<file path="config.mk">
export PLATFORM = ihp-sg13g2
export DESIGN_NAME = display_mode_switcher
export DESIGN_NICKNAME = d
export VERILOG_FILES = /design/src/rtl/display_mode_switcher_pkg.sv /design/src/rtl/display_mode_switcher_sel_debouncer.sv /design/src/rtl/display_mode_switcher.sv
export SDC_FILE = /design/constraint.sdc
export NUM_CORES = 1
export LEC_CHECK = 0
export ABC_AREA = 1
export BUFFER_PORTS_ARGS = -buffer_cell sg13g2_buf_4
export CAP_MARGIN = 20
export CORE_MARGIN = 20
export CORE_UTILIZATION = 40
export DETAILED_ROUTE_END_ITERATION = 6
export PLACE_DENSITY = 0.79
export SLEW_MARGIN = 5
export SYNTH_ARGS = -nofsm -noshare
export SYNTH_HDL_FRONTEND = slang
export SYNTH_HIERARCHICAL = 1
export SYNTH_SLANG_ARGS = --single-unit
export TNS_END_PERCENT = 10
</file>
<file path="constraint.sdc">
create_clock -name basys_clock -period 1.9 [get_ports basys_clock]
set_input_delay 0.095 -clock basys_clock [delete_from_list [all_inputs] [get_ports basys_clock]]
set_output_delay 0.095 -clock basys_clock [all_outputs]
set_load 0.01 [all_outputs]
</file>
<file path="src/rtl/display_mode_switcher_pkg.sv">
// Shared definitions for the display mode switcher: default widths, blank levels,
// source index names and the FSM state type.
package display_mode_switcher_pkg;

    localparam int unsigned DEF_NUM_SRC = 3;
    localparam int unsigned DEF_LED_W   = 16;
    localparam int unsigned DEF_AN_W    = 4;
    localparam int unsigned DEF_SEG_W   = 7;
    localparam int unsigned DEF_OLED_W  = 16;

    // Blank levels: black pixels, all anodes and segments off (active-low)
    localparam logic [DEF_OLED_W-1:0] BLACK   = '0;
    localparam logic [DEF_AN_W-1:0]   CLR_AN  = '1;
    localparam logic [DEF_SEG_W-1:0]  CLR_SEG = '1;

    localparam int unsigned SRC_GAME = 0;
    localparam int unsigned SRC_WAVE = 1;
    localparam int unsigned SRC_VOL  = 2;

    typedef enum logic [1:0] {
        StIdle,
        StBlank,
        StActive
    } state_e;

    function automatic int unsigned idx_width(int unsigned n);
        return (n > 1) ? $clog2(n) : 1;
    endfunction

endpackage

</file>
<file path="src/rtl/display_mode_switcher_sel_debouncer.sv">
// Synchronises the select and freeze switches, priority-encodes the select and
// reports when the encoded request has been steady long enough to act on.
module display_mode_switcher_sel_debouncer
    import display_mode_switcher_pkg::*;
#(
    parameter int unsigned NUM_SRC       = DEF_NUM_SRC,
    parameter int unsigned STABLE_CYCLES = 100000,
    parameter int unsigned IDX_W         = idx_width(NUM_SRC)
) (
    input  logic               basys_clock,
    input  logic               rstn,
    input  logic [NUM_SRC-1:0] sel_sw,
    input  logic               freeze,
    output logic [IDX_W-1:0]   cand_idx,
    output logic               stable,
    output logic               freeze_sync
);

    localparam int unsigned      CNT_W   = $clog2(STABLE_CYCLES + 1);
    localparam logic [CNT_W-1:0] CNT_MAX = CNT_W'(STABLE_CYCLES);

    logic [NUM_SRC-1:0] sel_meta_q, sel_sync_q;
    logic               freeze_meta_q, freeze_sync_q;
    logic [IDX_W-1:0]   req_idx;
    logic               req_valid;
    logic [IDX_W-1:0]   cand_idx_q;
    logic               cand_valid_q;
    logic [CNT_W-1:0]   stable_cnt_q;

    always_ff @(posedge basys_clock or negedge rstn) begin
        if (!rstn) begin
            sel_meta_q    <= '0;
            sel_sync_q    <= '0;
            freeze_meta_q <= 1'b0;
            freeze_sync_q <= 1'b0;
        end else begin
            sel_meta_q    <= sel_sw;
            sel_sync_q    <= sel_meta_q;
            freeze_meta_q <= freeze;
            freeze_sync_q <= freeze_meta_q;
        end
    end

    // Ascending scan so the highest set index is the one left standing
    always_comb begin
        req_idx = '0;
        for (int i = 0; i < NUM_SRC; i++) begin
            if (sel_sync_q[i]) begin
                req_idx = IDX_W'(i);
            end
        end
        req_valid = |sel_sync_q;
    end

    always_ff @(posedge basys_clock or negedge rstn) begin
        if (!rstn) begin
            cand_idx_q   <= '0;
            cand_valid_q <= 1'b0;
            stable_cnt_q <= '0;
        end else if ({req_valid, req_idx} != {cand_valid_q, cand_idx_q}) begin
            cand_idx_q   <= req_idx;
            cand_valid_q <= req_valid;
            stable_cnt_q <= '0;
        end else if (stable_cnt_q != CNT_MAX) begin
            stable_cnt_q <= stable_cnt_q + CNT_W'(1);
        end
    end

    assign cand_idx    = cand_idx_q;
    assign stable      = cand_valid_q && (stable_cnt_q == CNT_MAX);
    assign freeze_sync = freeze_sync_q;

endmodule

</file>
<file path="src/rtl/display_mode_switcher.sv">
// Routes one of NUM_SRC display sources to the board outputs, blanking the panel
// for BLANK_CYCLES on every change of source, with an optional per-source LED freeze.
module display_mode_switcher
    import display_mode_switcher_pkg::*;
#(
    parameter int unsigned NUM_SRC       = DEF_NUM_SRC,
    parameter int unsigned LED_W         = DEF_LED_W,
    parameter int unsigned AN_W          = DEF_AN_W,
    parameter int unsigned SEG_W         = DEF_SEG_W,
    parameter int unsigned OLED_W        = DEF_OLED_W,
    parameter int unsigned STABLE_CYCLES = 100000,
    parameter int unsigned BLANK_CYCLES  = 16,
    parameter logic [NUM_SRC-1:0] FREEZE_MASK = NUM_SRC'((1 << SRC_VOL) | (1 << SRC_WAVE)),
    localparam int unsigned IDX_W        = idx_width(NUM_SRC)
) (
    input  logic                      basys_clock,
    input  logic                      rstn,
    input  logic [NUM_SRC-1:0]        sel_sw,
    input  logic                      freeze,
    input  logic [NUM_SRC*LED_W-1:0]  led_src,
    input  logic [NUM_SRC*AN_W-1:0]   an_src,
    input  logic [NUM_SRC*SEG_W-1:0]  seg_src,
    input  logic [NUM_SRC*OLED_W-1:0] oled_src,
    output logic [LED_W-1:0]          led,
    output logic [AN_W-1:0]           an,
    output logic [SEG_W-1:0]          seg,
    output logic [OLED_W-1:0]         oled_data,
    output logic [IDX_W-1:0]          active_idx,
    output logic                      active_valid,
    output logic                      mode_changed
);

    localparam int unsigned      BC_W       = idx_width(BLANK_CYCLES);
    localparam logic [BC_W-1:0]  BLANK_LAST = BC_W'(BLANK_CYCLES - 1);

    localparam logic [AN_W-1:0]   AN_OFF    = {AN_W{CLR_AN[0]}};
    localparam logic [SEG_W-1:0]  SEG_OFF   = {SEG_W{CLR_SEG[0]}};
    localparam logic [OLED_W-1:0] OLED_OFF  = {OLED_W{BLACK[0]}};

    logic [IDX_W-1:0] cand_idx;
    logic             stable;
    logic             freeze_sync;

    state_e           state_q, state_d;
    logic [IDX_W-1:0] target_q, target_d;
    logic [BC_W-1:0]  blank_cnt_q, blank_cnt_d;
    logic [IDX_W-1:0] active_idx_q, active_idx_d;
    logic             mode_changed_q, mode_changed_d;

    logic [LED_W-1:0]  led_sel, led_q;
    logic [AN_W-1:0]   an_sel, an_q;
    logic [SEG_W-1:0]  seg_sel, seg_q;
    logic [OLED_W-1:0] oled_sel, oled_q;
    logic              led_frozen;

    display_mode_switcher_sel_debouncer #(
        .NUM_SRC       (NUM_SRC),
        .STABLE_CYCLES (STABLE_CYCLES),
        .IDX_W         (IDX_W)
    ) u_sel_debouncer (
        .basys_clock (basys_clock),
        .rstn        (rstn),
        .sel_sw      (sel_sw),
        .freeze      (freeze),
        .cand_idx    (cand_idx),
        .stable      (stable),
        .freeze_sync (freeze_sync)
    );

    always_ff @(posedge basys_clock or negedge rstn) begin
        if (!rstn) begin
            state_q        <= StIdle;
            target_q       <= '0;
            blank_cnt_q    <= '0;
            active_idx_q   <= IDX_W'(SRC_GAME);
            mode_changed_q <= 1'b0;
        end else begin
            state_q        <= state_d;
            target_q       <= target_d;
            blank_cnt_q    <= blank_cnt_d;
            active_idx_q   <= active_idx_d;
            mode_changed_q <= mode_changed_d;
        end
    end

    always_comb begin
        state_d        = state_q;
        target_d       = target_q;
        blank_cnt_d    = blank_cnt_q;
        active_idx_d   = active_idx_q;
        mode_changed_d = 1'b0;
        case (state_q)
            StIdle: begin
                if (stable) begin
                    state_d     = StBlank;
                    target_d    = cand_idx;
                    blank_cnt_d = '0;
                end
            end
            StBlank: begin
                // A newer settled request restarts the full blank interval
                if (stable && (cand_idx != target_q)) begin
                    target_d    = cand_idx;
                    blank_cnt_d = '0;
                end else if (blank_cnt_q == BLANK_LAST) begin
                    state_d        = StActive;
                    active_idx_d   = target_q;
                    mode_changed_d = 1'b1;
                end else begin
                    blank_cnt_d = blank_cnt_q + BC_W'(1);
                end
            end
            StActive: begin
                if (stable && (cand_idx != active_idx_q)) begin
                    state_d     = StBlank;
                    target_d    = cand_idx;
                    blank_cnt_d = '0;
                end
            end
            default: state_d = StIdle;
        endcase
    end

    always_comb begin
        led_sel    = '0;
        an_sel     = AN_OFF;
        seg_sel    = SEG_OFF;
        oled_sel   = OLED_OFF;
        led_frozen = 1'b0;
        for (int i = 0; i < NUM_SRC; i++) begin
            if (active_idx_q == IDX_W'(i)) begin
                led_sel    = led_src[i*LED_W +: LED_W];
                an_sel     = an_src[i*AN_W +: AN_W];
                seg_sel    = seg_src[i*SEG_W +: SEG_W];
                oled_sel   = oled_src[i*OLED_W +: OLED_W];
                led_frozen = freeze_sync && FREEZE_MASK[i];
            end
        end
    end

    // Freeze only matters while live; idle and blank always force the blank levels
    always_ff @(posedge basys_clock or negedge rstn) begin
        if (!rstn) begin
            led_q  <= '0;
            an_q   <= AN_OFF;
            seg_q  <= SEG_OFF;
            oled_q <= OLED_OFF;
        end else if (state_q == StActive) begin
            if (!led_frozen) begin
                led_q <= led_sel;
            end
            an_q   <= an_sel;
            seg_q  <= seg_sel;
            oled_q <= oled_sel;
        end else begin
            led_q  <= '0;
            an_q   <= AN_OFF;
            seg_q  <= SEG_OFF;
            oled_q <= OLED_OFF;
        end
    end

    assign led          = led_q;
    assign an           = an_q;
    assign seg          = seg_q;
    assign oled_data    = oled_q;
    assign active_idx   = active_idx_q;
    assign active_valid = (state_q == StActive);
    assign mode_changed = mode_changed_q;

endmodule
</file>
# Word level (Yosys, flattened, before mapping)
# Cells that the tools add are included.
# W data, S select, Z words.
dict set report op_classes {
  addsub 2
  n_eq_ne 17
  mux 40
  bitwise 1
  n_reduce_logical 12
}
# op count
set ops {}
lappend ops {{$mux W16} 9}
lappend ops {{$mux W17} 2}
lappend ops {{$mux W4} 8}
lappend ops {{$mux W7} 4}
lappend ops {{$add A17 B1 Y17 const B} 1}
lappend ops {{$eq A17 B17 Y1 const B} 1}
lappend ops {{$ne A17 B17 Y1 const B} 1}
lappend ops {{$mux W2} 8}
lappend ops {{$pmux W2 S3} 2}
lappend ops {{$pmux W4 S3} 1}
lappend ops {{$reduce_and A4 Y1} 3}
lappend ops {{$ne A2 B2 Y1 const B} 5}
lappend ops {{$mux W1} 6}
lappend ops {{$add A4 B1 Y4 const B} 1}
lappend ops {{$eq A2 B1 Y1 const B} 2}
lappend ops {{$eq A2 B2 Y1 const B} 2}
lappend ops {{$eq A4 B4 Y1 const B} 1}
lappend ops {{$logic_not A2 Y1} 2}
lappend ops {{$ne A2 B2 Y1} 2}
lappend ops {{$logic_and A1 B1 Y1} 3}
lappend ops {{$ne A3 B3 Y1} 1}
lappend ops {{$ne A3 B3 Y1 const B} 1}
lappend ops {{$reduce_and A3 Y1} 1}
lappend ops {{$reduce_bool A3 Y1} 1}
lappend ops {{4 further kinds} 4}
dict set report totals {
  ff_bits 82
  inputBits 135
  output_inout_bits 47
  wordCells 88
}

# Longest topological paths before layout
# Gate-level depths: netlist (run 1).
dict set report depth {
  ltp_word 6
  mapped_depth 10
  depth_no_buf 10
}

# Cells and area by module
# The synthesis (run 1) kept the hierarchy.
# module n_inst cells_each area_each_um2 seq_area_each_um2
set modules_own_cells {}
lappend modules_own_cells {display_mode_switcher 1 364 5135.7 2645.4}
lappend modules_own_cells {display_mode_switcher_sel_debouncer 1 118 2121.0 1371.7}

# Worst setup path before layout (run 1)
# OpenSTA, ideal clock, no wires.
dict set report synth_timing {
  path_kind {register -> register}
  from {reg u_sel_debouncer.stable_cnt_q[7]}
  to {reg target_q[0]}
  setup_ns 0.119
  arrival_ns 1.067
  required_ns 1.781
  setup_slack_ns 0.714
  stages_incl_launch_ff 11
  path_buffers 0
  synth_period_minus_slack_ns 1.186
  path_cell_list {dfrbpq_1 inv_1 nor4_1 nand3_1 nor4_1 and2_1 nor2_1 nor3_1 nand2_1 nand2_1 nand2_1}
}
dict set report synth_between {
  elab_chain_cells 5
  word_cells_on_any_way 8
  cone_classes {eq/ne: 4; reduce/logical: 4}
}
# item line
set synth_rtl {}
lappend synth_rtl {{start, declared} display_mode_switcher_sel_debouncer.sv:28} ;# logic [CNT_W-1:0] stable_cnt_q;
lappend synth_rtl {{start signal, assigned} display_mode_switcher_sel_debouncer.sv:65} ;# stable_cnt_q <= stable_cnt_q + CNT_W'(1);
lappend synth_rtl {{$eq A17 B17 Y1 (*)} display_mode_switcher_sel_debouncer.sv:70} ;# assign stable = cand_valid_q && (stable_cnt_q == CNT_MAX);
lappend synth_rtl {{$logic_and A1 B1 Y1 (*)} display_mode_switcher_sel_debouncer.sv:70}
lappend synth_rtl {{named net stable} display_mode_switcher.sv:41} ;# logic stable;
lappend synth_rtl {{$logic_and A1 B1 Y1, on equally long branches} {display_mode_switcher.sv:102, display_mode_switcher.sv:114}}
lappend synth_rtl {{$ne A2 B2 Y1 (no line) / $ne A2 B1 Y1 (equally long branches)} n/a}
lappend synth_rtl {{$reduce_and A4 Y1 (no line) (*)} n/a}
lappend synth_rtl {{end signal, assigned} display_mode_switcher.sv:79} ;# target_q <= target_d;
lappend synth_rtl {{end, declared} display_mode_switcher.sv:45} ;# logic [IDX_W-1:0] target_q, target_d;
# The timed path passes the listed nets; every way through them passes the cells marked *.
# A chain may end at the register's enable or synchronous reset.

# Worst setup path in the final report (run 1)
dict set report layout_timing {
  from {reg active_idx_q[1] (netlist: active_idx[1])}
  to {reg oled_q[1] (netlist: oled_data[1])}
}
dict set report layout_between {
  elab_chain_cells 5
  word_cells_on_any_way 7
  cone_classes {eq/ne: 2; mux: 4; reduce/logical: 1}
}
# item line
set layout_rtl {}
lappend layout_rtl {{start, declared} display_mode_switcher.sv:47} ;# logic [IDX_W-1:0] active_idx_q, active_idx_d;
lappend layout_rtl {{start signal, assigned} display_mode_switcher.sv:75} ;# active_idx_q <= IDX_W'(SRC_GAME);
lappend layout_rtl {{start signal, assigned} display_mode_switcher.sv:81} ;# active_idx_q <= active_idx_d;
lappend layout_rtl {{$logic_not A2 Y1} display_mode_switcher.sv:131} ;# if (active_idx_q == IDX_W'(i)) begin
lappend layout_rtl {{$mux W16 (2 in a row)} display_mode_switcher.sv:131}
lappend layout_rtl {{$mux W16 (*)} display_mode_switcher.sv:131}
lappend layout_rtl {{$mux W16 (*)} display_mode_switcher.sv:148} ;# end else if (state_q == StActive) begin
lappend layout_rtl {{end signal, assigned} display_mode_switcher.sv:154} ;# oled_q <= oled_sel;
lappend layout_rtl {{end, declared} display_mode_switcher.sv:53} ;# logic [OLED_W-1:0] oled_sel, oled_q;
# Mark *: on every way between the ends. The rest lies on a longest branch, timed or not.

==> out/results.ini, run 1 <==
[grt]
grt_pass1_wl_mm = 31.2
grt_antenna_before_repair = 0
grt_max_degree = 17
grt_overflow = 0
grt_pass1_vias = 4237
grt_usage_pct = 9.20

[floorplanning]
die_w_um = 175
start_util_pct = 42.0
ioPinCount = 182
chipHeight_um = 175
dieArea_mm2 = 0.0305
fp.coreArea_mm2 = 0.0173
num_rows = 34
tap_cells = 0

[power]
p_per_area_mw_per_mm2 = 334
p_leak_uw = 0.478
internal_power_uw = 3190
switching_share_pct = 15.1
seqPwrFrac_pct = 62.3
p_comb_share_pct = 7.5
ir_drop_v = 0.00599
power.share.clock_pct = 30.2
p_sw_uw = 569

[worst_setup_path]
reg2regPathDepth = 6
cp_cell_sequence = nor2_1, buf_2, buf_1, a22oi_1, a21oi_1, dlygate4sd3_1
critPathMaxStageDelay_ns = 0.40
regToRegEndpoint = oled_data[1]
r2r-start = active_idx[1]
crit_family = buffers and inverters
r2r_slack_ns = 0.22
cp_data_required_time_ns = 2.11
cp-start-kind = flop
crit_start = active_idx[1]
worst-path-buf-inv = 3
cp-endpoint = oled_data[1]
crit_fanout = 8
cp.depth = 6
cpMaxStageDelayCell = dlygate4sd3_1
crit_type = flop to flop
end_kind = flop
cp_data_arrival_time_ns = 1.89

[clock_network]
clk_latency_ns = 0.34
tritoncts = done
numCtsBuffers = 17
clock-root-buffer = buf_4
htreeDepth = 4
cts_max_path_buffers = 2
cts_resized = 0
clk_pin_slew_ns = 0.04
cts_hold_buf = 44
clkSinkCount = 82
cts_setup_buffers = 0

[detailed_routing]
routed_wl_mm = 21.0
drt-metal2-wl_mm = 12.2
routed-wl-metal3_mm = 7.80
wl_metal4_um = 947
drtIter0Drc = 232
ant_nets = 0
wl_per_cell_um = 27.4
drc = 0
via_count = 4297
top_layer = Metal4
vias_per_cell = 5.62
drt_pass1_iterations = 4

[finish]
final_nets = 888
antenna_cells = 0
area_delta_synth_final_pct = 55.3
finish.instance_area_mm2 = 0.0113
drive_gt1_share_pct = 28.4
seq_area_mm2 = 0.00402
fillers = 817
multi_input_area_mm2 = 0.00268

[synthesis]
postSynthCellCount = 482
ys_seq_area_share_pct = 55.4
syn_nets = 617
synth_top_area_share_pct = 55.4
synth.area.top_cells = dfrbpq_1 (55%), nand2_1 (11%), inv_1 (5.3%), nand3_1 (4.0%), a21oi_1 (3.6%)
synth_seq_cells = 82
synth_area_leader_cell = dfrbpq_1
ys_warn_count = 4
synthFlopType = dfrbpq_1
ys_types = 27
syn-cell-area_mm2 = 0.00726
syn_avg_cell_area_um2 = 15.1

[timing]
period_share_pct = 88.4
maxSlewViolCount = 0
rsz0062_at_grt = false
clock.fmax_ghz = 0.596
relSlewSlack_pct = 82.7
clock-skew-final_ns = 0.00660
setup_viol = 0
hold_ws_ns = 0.0104
setup_tns_ns = 0
worst_pin_slew_ns = 0.433
hold_viol_final = 0
drv_fanout = 1
post-route-min-period_ns = 1.68

[place]
gp_congestion = 0.592
placed_area_mm2 = 0.0101
io_buffers = 181
dp_hpwl_mm = 16.2

[run_status]
status = finished with violations
violations = fanout limit

[flow_run]
drv_cap = 0

[min_path]
hold_class = input port to flop

[state kept, by name, indices dropped and copies added, names as in the netlist, 3 cells and up]
name and cells:
u_sel_debouncer/sel_meta_q 3, seg 7, an 4, u_sel_debouncer/stable_cnt_q 17
led 16, u_sel_debouncer/sel_sync_q 3, oled_data 16, blank_cnt_q 4
[metal layers]
metal,GRT usage (%),vias up
Metal1,-,2168
Metal2,26.4,2001
Metal3,12.0,128
Metal4,0.251,0
Metal5,0,-
[kinds of logic (layout without fill, tap and decap cells)]
logic type,count (synthesis),in the layout,share of synthesized area (%)
simple gates,226,226,25.3
buf+inv,92,375,7.68
flops,82,82,55.4
compound gates,75,75,10.2
xor+xnor,7,7,1.40
[through the flow]
stage / power, uW / setup WS, ns / cells / util (%)
after CTS: 3760 / 0.259 / 764 / 65.2
after floorplan: 2420 / 0.714 / 482 / -
after global routing: 3860 / 0.130 / 765 / 65.3
after global placement: 2600 / 0.558 / 689 / 58.3
final: 3760 / 0.221 / 765 / 65.3
after detailed placement: 2600 / 0.534 / 689 / 58.3
[placed cells by master, fill, tap and decap left out]
cell | synthesis | routed
a21o_1 | 1 | 1
nor2_2 | 4 | 4
nand2b_1 | 12 | 12
and2_1 | 3 | 3
nor4_1 | 3 | 3
buf_2 | 6 | 3
a22oi_1 | 24 | 24
a21oi_1 | 29 | 29
nand3_1 | 32 | 32
buf_8 | 0 | 16
xor2_1 | 2 | 2
buf_4 | 1 | 183
a21oi_2 | 1 | 1
nor3_1 | 17 | 17
xnor2_1 | 5 | 5
a221oi_1 | 2 | 2
inv_1 | 71 | 85
nor2b_1 | 5 | 5
dfrbpq_1 | 82 | 82
nand3b_1 | 1 | 1
inv_2 | 2 | 2
nor2_1 | 29 | 29
nand2_1 | 112 | 112
dlygate4sd3_1 | 0 | 45
nor2b_2 | 1 | 1
nand2_2 | 5 | 5
o21ai_1 | 18 | 18
nor3_2 | 2 | 2
buf_1 | 12 | 41
[cell usage after synthesis, types with 3 or more instances]
master,instances
nand2_1,112
dfrbpq_1,82
inv_1,71
nand3_1,32
a21oi_1,29
nor2_1,29
a22oi_1,24
o21ai_1,18
nor3_1,17
buf_1,12
nand2b_1,12
buf_2,6
nand2_2,5
nor2b_1,5
xnor2_1,5
nor2_2,4
and2_1,3
nor4_1,3
[power by group through the flow]
stage	clock network [uW]	registers (uW)	logic [uW]
final	1130	2340	282
after detailed placement	0	2370	233
after CTS	1140	2340	277
after global placement	0	2370	228
after global routing	1220	2340	299
after floorplan	0	2370	46.1
[worst register-to-register path, stage delays in order (launching register included)]
cell and delay [ns]:
dfrbpq_1 0.26, nor2_1 0.38, buf_2 0.19, buf_1 0.15, a22oi_1 0.10, a21oi_1 0.08
dlygate4sd3_1 0.40
[how the worst min path moves through the flow]
| stage | startpoint | to | depth (start not counted) | slack, ns |
|---|---|---|---|---|
| 3_5_place_dp | u_sel_debouncer/sel_meta_q[1] | u_sel_debouncer/sel_sync_q[1] | 0 | 0.18 |
| 4_1_cts | seg_src[12] | seg[5] | 4 | 0.005 |
| 5_1_grt | oled_src[3] | oled_data[3] | 3 | 0.008 |
| 2_1_floorplan | freeze | u_sel_debouncer/freeze_meta_q | 0 | 0.13 |
| 6_report | oled_src[32] | oled_data[0] | 3 | 0.01 |
| 3_3_place_gp | u_sel_debouncer/freeze_meta_q | u_sel_debouncer/freeze_sync | 0 | 0.19 |
[cell type report]
type	count	area share [%]
Clock inverter	14	0.676
Timing Repair Buffer	271	32.8
Multi-Input combinational cell	308	23.8
Inverter	73	3.56
Clock buffer	17	3.48
Sequential cell	82	35.6
No activity file was read; power rests on OpenSTA's default activity.
==> run 2: changes to the inputs <==
--- a/config.mk
+++ b/config.mk
@@ -9,9 +9,9 @@
 export BUFFER_PORTS_ARGS = -buffer_cell sg13g2_buf_4
 export CAP_MARGIN = 20
 export CORE_MARGIN = 20
-export CORE_UTILIZATION = 40
+export CORE_UTILIZATION = 50
 export DETAILED_ROUTE_END_ITERATION = 6
-export PLACE_DENSITY = 0.79
+export PLACE_DENSITY = 0.94
 export SLEW_MARGIN = 5
 export SYNTH_ARGS = -nofsm -noshare
 export SYNTH_HDL_FRONTEND = slang
==> out/results.ini, run 2 (synthesis gave the netlist of run 1 again) <==
[place]
io_buffers = 181  ; unchanged
pre_cts_ws_ns = 0.473  ; was 0.534 ns
dp_hpwl_mm = 16.2  ; about the same
dp.cells = 684  ; was 689
gp_congestion = 0.620  ; was 0.592

[finish]
largest-register = u_sel_debouncer/stable_cnt_q  ; unchanged
antenna_cells = 0  ; unchanged
largest_reg_flops = 17  ; unchanged
finalNonFillerCells = 754  ; was 765
final_util_pct = 79.1  ; was 65.3%
area_delta_synth_final_pct = 53.3  ; was 55.3%
drive_gt1_share_pct = 28.4  ; about the same
final_common_cell = buf_4  ; unchanged
mostFrequentLayoutCells = buf_4 (182), nand2_1 (112), inv_1 (85)  ; was buf_4 (183), nand2_1 (112), inv_1 (85)
final_nets = 877  ; was 888

[min_path]
hold_class = input port to flop  ; unchanged

[timing]
clock-skew-final_ns = 0.00552  ; was 0.00660 ns
hold_ws_ns = 0.0197  ; was 0.0104 ns
drv_fanout = 1  ; unchanged
period_share_pct = 88.1  ; was 88.4%
maxSlewViolCount = 0  ; unchanged
setup_viol = 0  ; unchanged
clock.fmax_ghz = 0.597  ; was 0.596 GHz
setup_slack_ns = 0.226  ; was 0.221 ns
rsz0062_at_grt = false  ; unchanged
post-route-min-period_ns = 1.67  ; was 1.68 ns
setup_tns_ns = 0  ; unchanged
worst_pin_slew_ns = 0.298  ; was 0.433 ns
hold_viol_final = 0  ; unchanged
relSlewSlack_pct = 88.1  ; was 82.7%

[floorplanning]
fp.coreArea_mm2 = 0.0141  ; was 0.0173 mm^2
chipHeight_um = 160  ; was 175 um
start_util_pct = 51.6  ; was 42.0%
die_w_um = 160  ; was 175 um
num_rows = 31  ; was 34
tap_cells = 0  ; unchanged
dieArea_mm2 = 0.0258  ; was 0.0305 mm^2
ioPinCount = 182  ; unchanged

[worst_setup_path]
cp_common_cell = buf_1
cp_data_arrival_time_ns = 1.89  ; about the same
cp_data_required_time_ns = 2.12  ; was 2.11 ns
end_kind = flop  ; unchanged
crit_type = flop to flop  ; unchanged
cp-start-kind = flop  ; unchanged
cp_cell_sequence = nor2_1, buf_1, buf_1, a22oi_1, a21oi_1, dlygate4sd3_1  ; was nor2_1, buf_2, buf_1, a22oi_1, a21oi_1, dlygate4sd3_1
crit_family = buffers and inverters  ; unchanged
worst-path-buf-inv = 3  ; unchanged
cpMaxStageDelayCell = dlygate4sd3_1  ; unchanged
crit_fanout = 8  ; unchanged
critPathMaxStageDelay_ns = 0.39  ; was 0.40 ns

[flow_run]
drv_cap = 0  ; unchanged

[detailed_routing]
drtIter0Drc = 395  ; was 232
drt_pass1_iterations = 5  ; was 4
wl_per_cell_um = 31.6  ; was 27.4 um
via_count = 4653  ; was 4,297
drc = 0  ; unchanged
ant_nets = 0  ; unchanged
vias_per_cell = 6.17  ; was 5.62
routed_wl_mm = 23.8  ; was 21.0 mm

[run_status]
status = finished with violations  ; unchanged
violations = fanout limit  ; unchanged

[grt]
grt_pass1_vias = 4356  ; was 4,237
grt_max_degree = 17  ; unchanged
grt_overflow = 0  ; unchanged
grt_usage_pct = 12.4  ; was 9.20%
grt_pass1_wl_mm = 34.8  ; was 31.2 mm
grt_antenna_before_repair = 0  ; unchanged

[clock_network]
numCtsBuffers = 17  ; unchanged
clk_latency_ns = 0.33  ; was 0.34 ns
clock-root-buffer = buf_4  ; unchanged
htreeDepth = 4  ; unchanged
clk_pin_slew_ns = 0.04  ; about the same
clkSinkCount = 82  ; unchanged
cts_max_path_buffers = 2  ; unchanged
cts_setup_buffers = 0  ; unchanged
tritoncts = done  ; unchanged

[power]
ir_drop_v = 0.00569  ; was 0.00599 V
p_leak_uw = 0.297  ; was 0.478 uW
p_per_area_mw_per_mm2 = 340  ; was 334 mW/mm^2

-- run 2: cell types whose count changed in the layout (fill, tap and decap cells not counted), sizes merged --
cell         change
dlygate4sd3      -6
buf              -5
-- run 2: metrics by stage --
step / total power, uW / cell area [um^2]
2_1_floorplan: 2420 / 7260
3_3_place_gp: 2600 / 10000
3_5_place_dp: 2600 / 10000
4_1_cts: 3760 / 11100
5_1_grt: 3870 / 11100
6_report: 3790 / 11100
-- run 2: path summary, 6_finish.rpt --
check,slack [ns],endpoint,cells after the start,start
setup / recovery,0.23,oled_data[9],6,active_idx[1]
hold / removal,0.02,oled_data[15],3,oled_src[47]
setup reg to reg,0.23,oled_data[9],6,active_idx[1]
hold reg to reg,0.19,u_sel_debouncer/sel_sync_q[2],0,u_sel_debouncer/sel_meta_q[2]
max in group asynchronous,0.93,an[2],4,rstn
min in group asynchronous,0.35,led[14],2,rstn
-- run 2: area by class of cell --
class | instances | area (um^2)
repair buffers | 260 | 3560
inverters | 73 | 401
clock inverters | 14 | 76.2
clock buffers | 17 | 392
multi-input cells | 308 | 2680
fillers | 506 | 2940
flip-flops and latches | 82 | 4020
-- run 2: worst register-to-register path, stage delays in order, from the launching register on --
cell           delay [ns]
dfrbpq_1             0.26
nor2_1               0.26
buf_1                0.21
buf_1                0.22
a22oi_1              0.13
a21oi_1              0.10
dlygate4sd3_1        0.39
-- run 2: repair_timing --
action | in CTS | in global routing
hold buffers | 38 | 1
resized for setup | 0 | 0
hold endpoints to repair | 31 | 1
endpoints found under the setup margin | 0 | 0
-- run 2: routing by layer --
metal | wire [um] | up-vias | global-route usage [%]
Metal2 | 13100 | 2175 | 36.3
Metal4 | 2820 | 0 | 2.14
Metal1 | - | 2142 | -
Metal5 | 0 | - | 0
Metal3 | 7910 | 336 | 14.1
-- run 2: where the power goes --
part | internal, uW | switching, uW | total (uW)
Clock | 657 | 497 | 1150
Combinational | 192 | 95.7 | 288
Sequential | 2340 | 6.56 | 2340
Total | 3190 | 599 | 3790
==> run 3: changes to the inputs <==
--- a/config.mk
+++ b/config.mk
@@ -5,13 +5,13 @@
 export SDC_FILE = /design/constraint.sdc
 export NUM_CORES = 1
 export LEC_CHECK = 0
-export ABC_AREA = 1
+export ABC_AREA = 0
 export BUFFER_PORTS_ARGS = -buffer_cell sg13g2_buf_4
 export CAP_MARGIN = 20
 export CORE_MARGIN = 20
 export CORE_UTILIZATION = 50
 export DETAILED_ROUTE_END_ITERATION = 6
-export PLACE_DENSITY = 0.94
+export PLACE_DENSITY = 0.93
 export SLEW_MARGIN = 5
 export SYNTH_ARGS = -nofsm -noshare
 export SYNTH_HDL_FRONTEND = slang
==> out/results.ini, run 3 <==
[run_status]
status = finished with violations  ; unchanged
violations = fanout limit  ; unchanged

[place]
io_buffers = 181  ; unchanged
dp_hpwl_mm = 16.8  ; was 16.2 mm
gp_congestion = 0.595  ; was 0.620
placed_area_mm2 = 0.0102  ; was 0.0100 mm^2

[grt]
grt_max_degree = 17  ; unchanged
grt_usage_pct = 11.7  ; was 12.4%
grt_overflow = 0  ; unchanged
grt_pass1_wl_mm = 33.1  ; was 34.8 mm
grt_pass1_vias = 4238  ; was 4,356
grt_antenna_before_repair = 0  ; unchanged

[synthesis]
ys_seq_area_share_pct = 54.1  ; was 55.4%
synth.area.top_cells = dfrbpq_1 (54%), mux2_1 (8.6%), nor2_1 (6.1%), a22oi_1 (3.9%), a221oi_1 (3.5%)  ; was dfrbpq_1 (55%), nand2_1 (11%), inv_1 (5.3%), nand3_1 (4.0%), a21oi_1 (3.6%)
ys_warn_count = 4  ; unchanged
ys_types = 29  ; was 27
synth_seq_cells = 82  ; unchanged
synth_area_leader_cell = dfrbpq_1  ; unchanged
synthFlopType = dfrbpq_1  ; unchanged
synth_top_area_share_pct = 54.1  ; was 55.4%
synth.cells.most_frequent = dfrbpq_1 (82), nor2_1 (62), mux2_1 (35), inv_1 (31)  ; was nand2_1 (112), dfrbpq_1 (82), inv_1 (71), nand3_1 (32)
postSynthCellCount = 408  ; was 482
syn_avg_cell_area_um2 = 18.2  ; was 15.1 um^2
synth.most_common_cell = dfrbpq_1  ; was nand2_1
syn_nets = 543  ; was 617
syn-cell-area_mm2 = 0.00742  ; was 0.00726 mm^2

[worst_setup_path]
crit_fanout = 6  ; was 8
cp-start-kind = flop  ; unchanged
crit_type = flop to flop  ; unchanged
crit_start = u_sel_debouncer/stable_cnt_q[7]  ; was active_idx[1]
critPathMaxStageDelay_ns = 0.25  ; was 0.39 ns
cp_data_arrival_time_ns = 1.93  ; was 1.89 ns
cpMaxStageDelayCell = dfrbpq_1  ; was dlygate4sd3_1
r2r-start = u_sel_debouncer/stable_cnt_q[7]  ; was active_idx[1]
cp_cell_sequence = nand4_1, nor3_1, and4_1, and2_1, nand2b_1, nor2b_1, a221oi_1, o21ai_1, a21o_1  ; was nor2_1, buf_1, buf_1, a22oi_1, a21oi_1, dlygate4sd3_1
cp_data_required_time_ns = 2.12  ; about the same
end_kind = flop  ; unchanged

[finish]
largest_reg_flops = 17  ; unchanged
final_nets = 803  ; was 877
largest-register = u_sel_debouncer/stable_cnt_q  ; unchanged
drive_gt1_share_pct = 30.3  ; was 28.4%
area_delta_synth_final_pct = 51.5  ; was 53.3%
finish.instance_area_mm2 = 0.0112  ; was 0.0111 mm^2
final_common_cell = buf_4  ; unchanged
antenna_cells = 0  ; unchanged
mostFrequentLayoutCells = buf_4 (182), dfrbpq_1 (82), nor2_1 (62)  ; was buf_4 (182), nand2_1 (112), inv_1 (85)

[detailed_routing]
vias_per_cell = 6.37  ; was 6.17
ant_nets = 0  ; unchanged
drc = 0  ; unchanged
via_count = 4330  ; was 4,653
wl_per_cell_um = 33.3  ; was 31.6 um
drt_pass1_iterations = 5  ; unchanged
routed_wl_mm = 22.6  ; was 23.8 mm
drtIter0Drc = 545  ; was 395

[floorplanning]
ioPinCount = 182  ; unchanged
dieArea_mm2 = 0.0262  ; was 0.0258 mm^2
fp.coreArea_mm2 = 0.0142  ; was 0.0141 mm^2
die_w_um = 162  ; was 160 um
tap_cells = 0  ; unchanged
chipHeight_um = 162  ; was 160 um
start_util_pct = 52.1  ; was 51.6%
num_rows = 31  ; unchanged

[timing]
period_share_pct = 90.2  ; was 88.1%
rsz0062_at_grt = false  ; unchanged
maxSlewViolCount = 0  ; unchanged
hold_ws_ns = 0.0226  ; was 0.0197 ns
worst_pin_slew_ns = 0.441  ; was 0.298 ns
hold_viol_final = 0  ; unchanged
clock.fmax_ghz = 0.584  ; was 0.597 GHz
relSlewSlack_pct = 82.4  ; was 88.1%
post-route-min-period_ns = 1.71  ; was 1.67 ns
setup_viol = 0  ; unchanged
setup_tns_ns = 0  ; unchanged
clock-skew-final_ns = 0.00687  ; was 0.00552 ns
drv_fanout = 1  ; unchanged

[power]
p_leak_uw = 0.311  ; was 0.297 uW
p_per_area_mw_per_mm2 = 337  ; was 340 mW/mm^2
total_power_uw = 3790  ; about the same
ir_drop_v = 0.00536  ; was 0.00569 V

[clock_network]
htreeDepth = 4  ; unchanged
cts_hold_buf = 32  ; was 38
cts_resized = 0  ; unchanged
tritoncts = done  ; unchanged
cts_setup_buffers = 0  ; unchanged
clkSinkCount = 82  ; unchanged
clk_latency_ns = 0.34  ; was 0.33 ns
clock-root-buffer = buf_4  ; unchanged
cts_max_path_buffers = 2  ; unchanged
numCtsBuffers = 17  ; unchanged
clk_pin_slew_ns = 0.04  ; about the same

[min_path]
worstHoldStart = an_src[9]  ; was oled_src[47]
hold_class = input port to flop  ; unchanged

[flow_run]
drv_cap = 0  ; unchanged

run 3: through the flow:
| stage | utilization, % | cells | setup WS [ns] |
|---|---|---|---|
| after global routing | 79.0 | 680 | 0.0583 |
| final | 79.0 | 680 | 0.187 |
| after detailed placement | 71.7 | 614 | 0.281 |
| after floorplan | - | 408 | 0.512 |
| after global placement | 71.7 | 614 | 0.359 |
| after CTS | 78.7 | 677 | 0.216 |
run 3: area by class of cell:
| cell class | instances | area (um^2) |
|---|---|---|
| Sequential cell | 82 | 4020 |
| Timing Repair Buffer | 267 | 3570 |
| Multi-Input combinational cell | 269 | 3020 |
| Fill cell | 463 | 2990 |
| Clock buffer | 17 | 392 |
| Inverter | 31 | 169 |
| Clock inverter | 14 | 76.2 |
run 3: path summary, 6_finish.rpt:
path	slack [ns]	cells past startpoint	to
min in group asynchronous	0.32	2	u_sel_debouncer/sel_meta_q[1]
worst max register to register	0.19	9	blank_cnt_q[2]
worst min register to register	0.19	0	u_sel_debouncer/sel_sync_q[0]
worst min-delay path	0.02	4	an[1]
worst max-delay path	0.19	9	blank_cnt_q[2]
max in group asynchronous	0.94	5	u_sel_debouncer/stable_cnt_q[7]
run 3: cell families after synthesis:
group | count (synthesis) | share of synthesized area [%]
compound gates | 68 | 10.4
xor+xnor | 21 | 4.11
buf+inv | 57 | 5.18
flops | 82 | 54.1
mux | 36 | 8.83
simple gates | 144 | 17.3
run 3: routing by layer:
layer   global-route usage [%]  wire length (um)
Metal2                    32.7             11900
Metal3                    13.9              8100
Metal4                    2.90              2600
Metal5                       0                 5
run 3: power breakdown:
group,total [uW],internal (uW),switching (uW)
Combinational,306,208,97.5
Sequential,2350,2340,8.26
Clock,1140,657,481
run 3: worst max-delay path: cells and delay by family, from the launching register on:
kind | cells | cell delay [ns]
AO/OA/AOI/OAI | 3 | 0.50
AND/OR/NAND/NOR | 6 | 0.84
flip-flops | 1 | 0.25
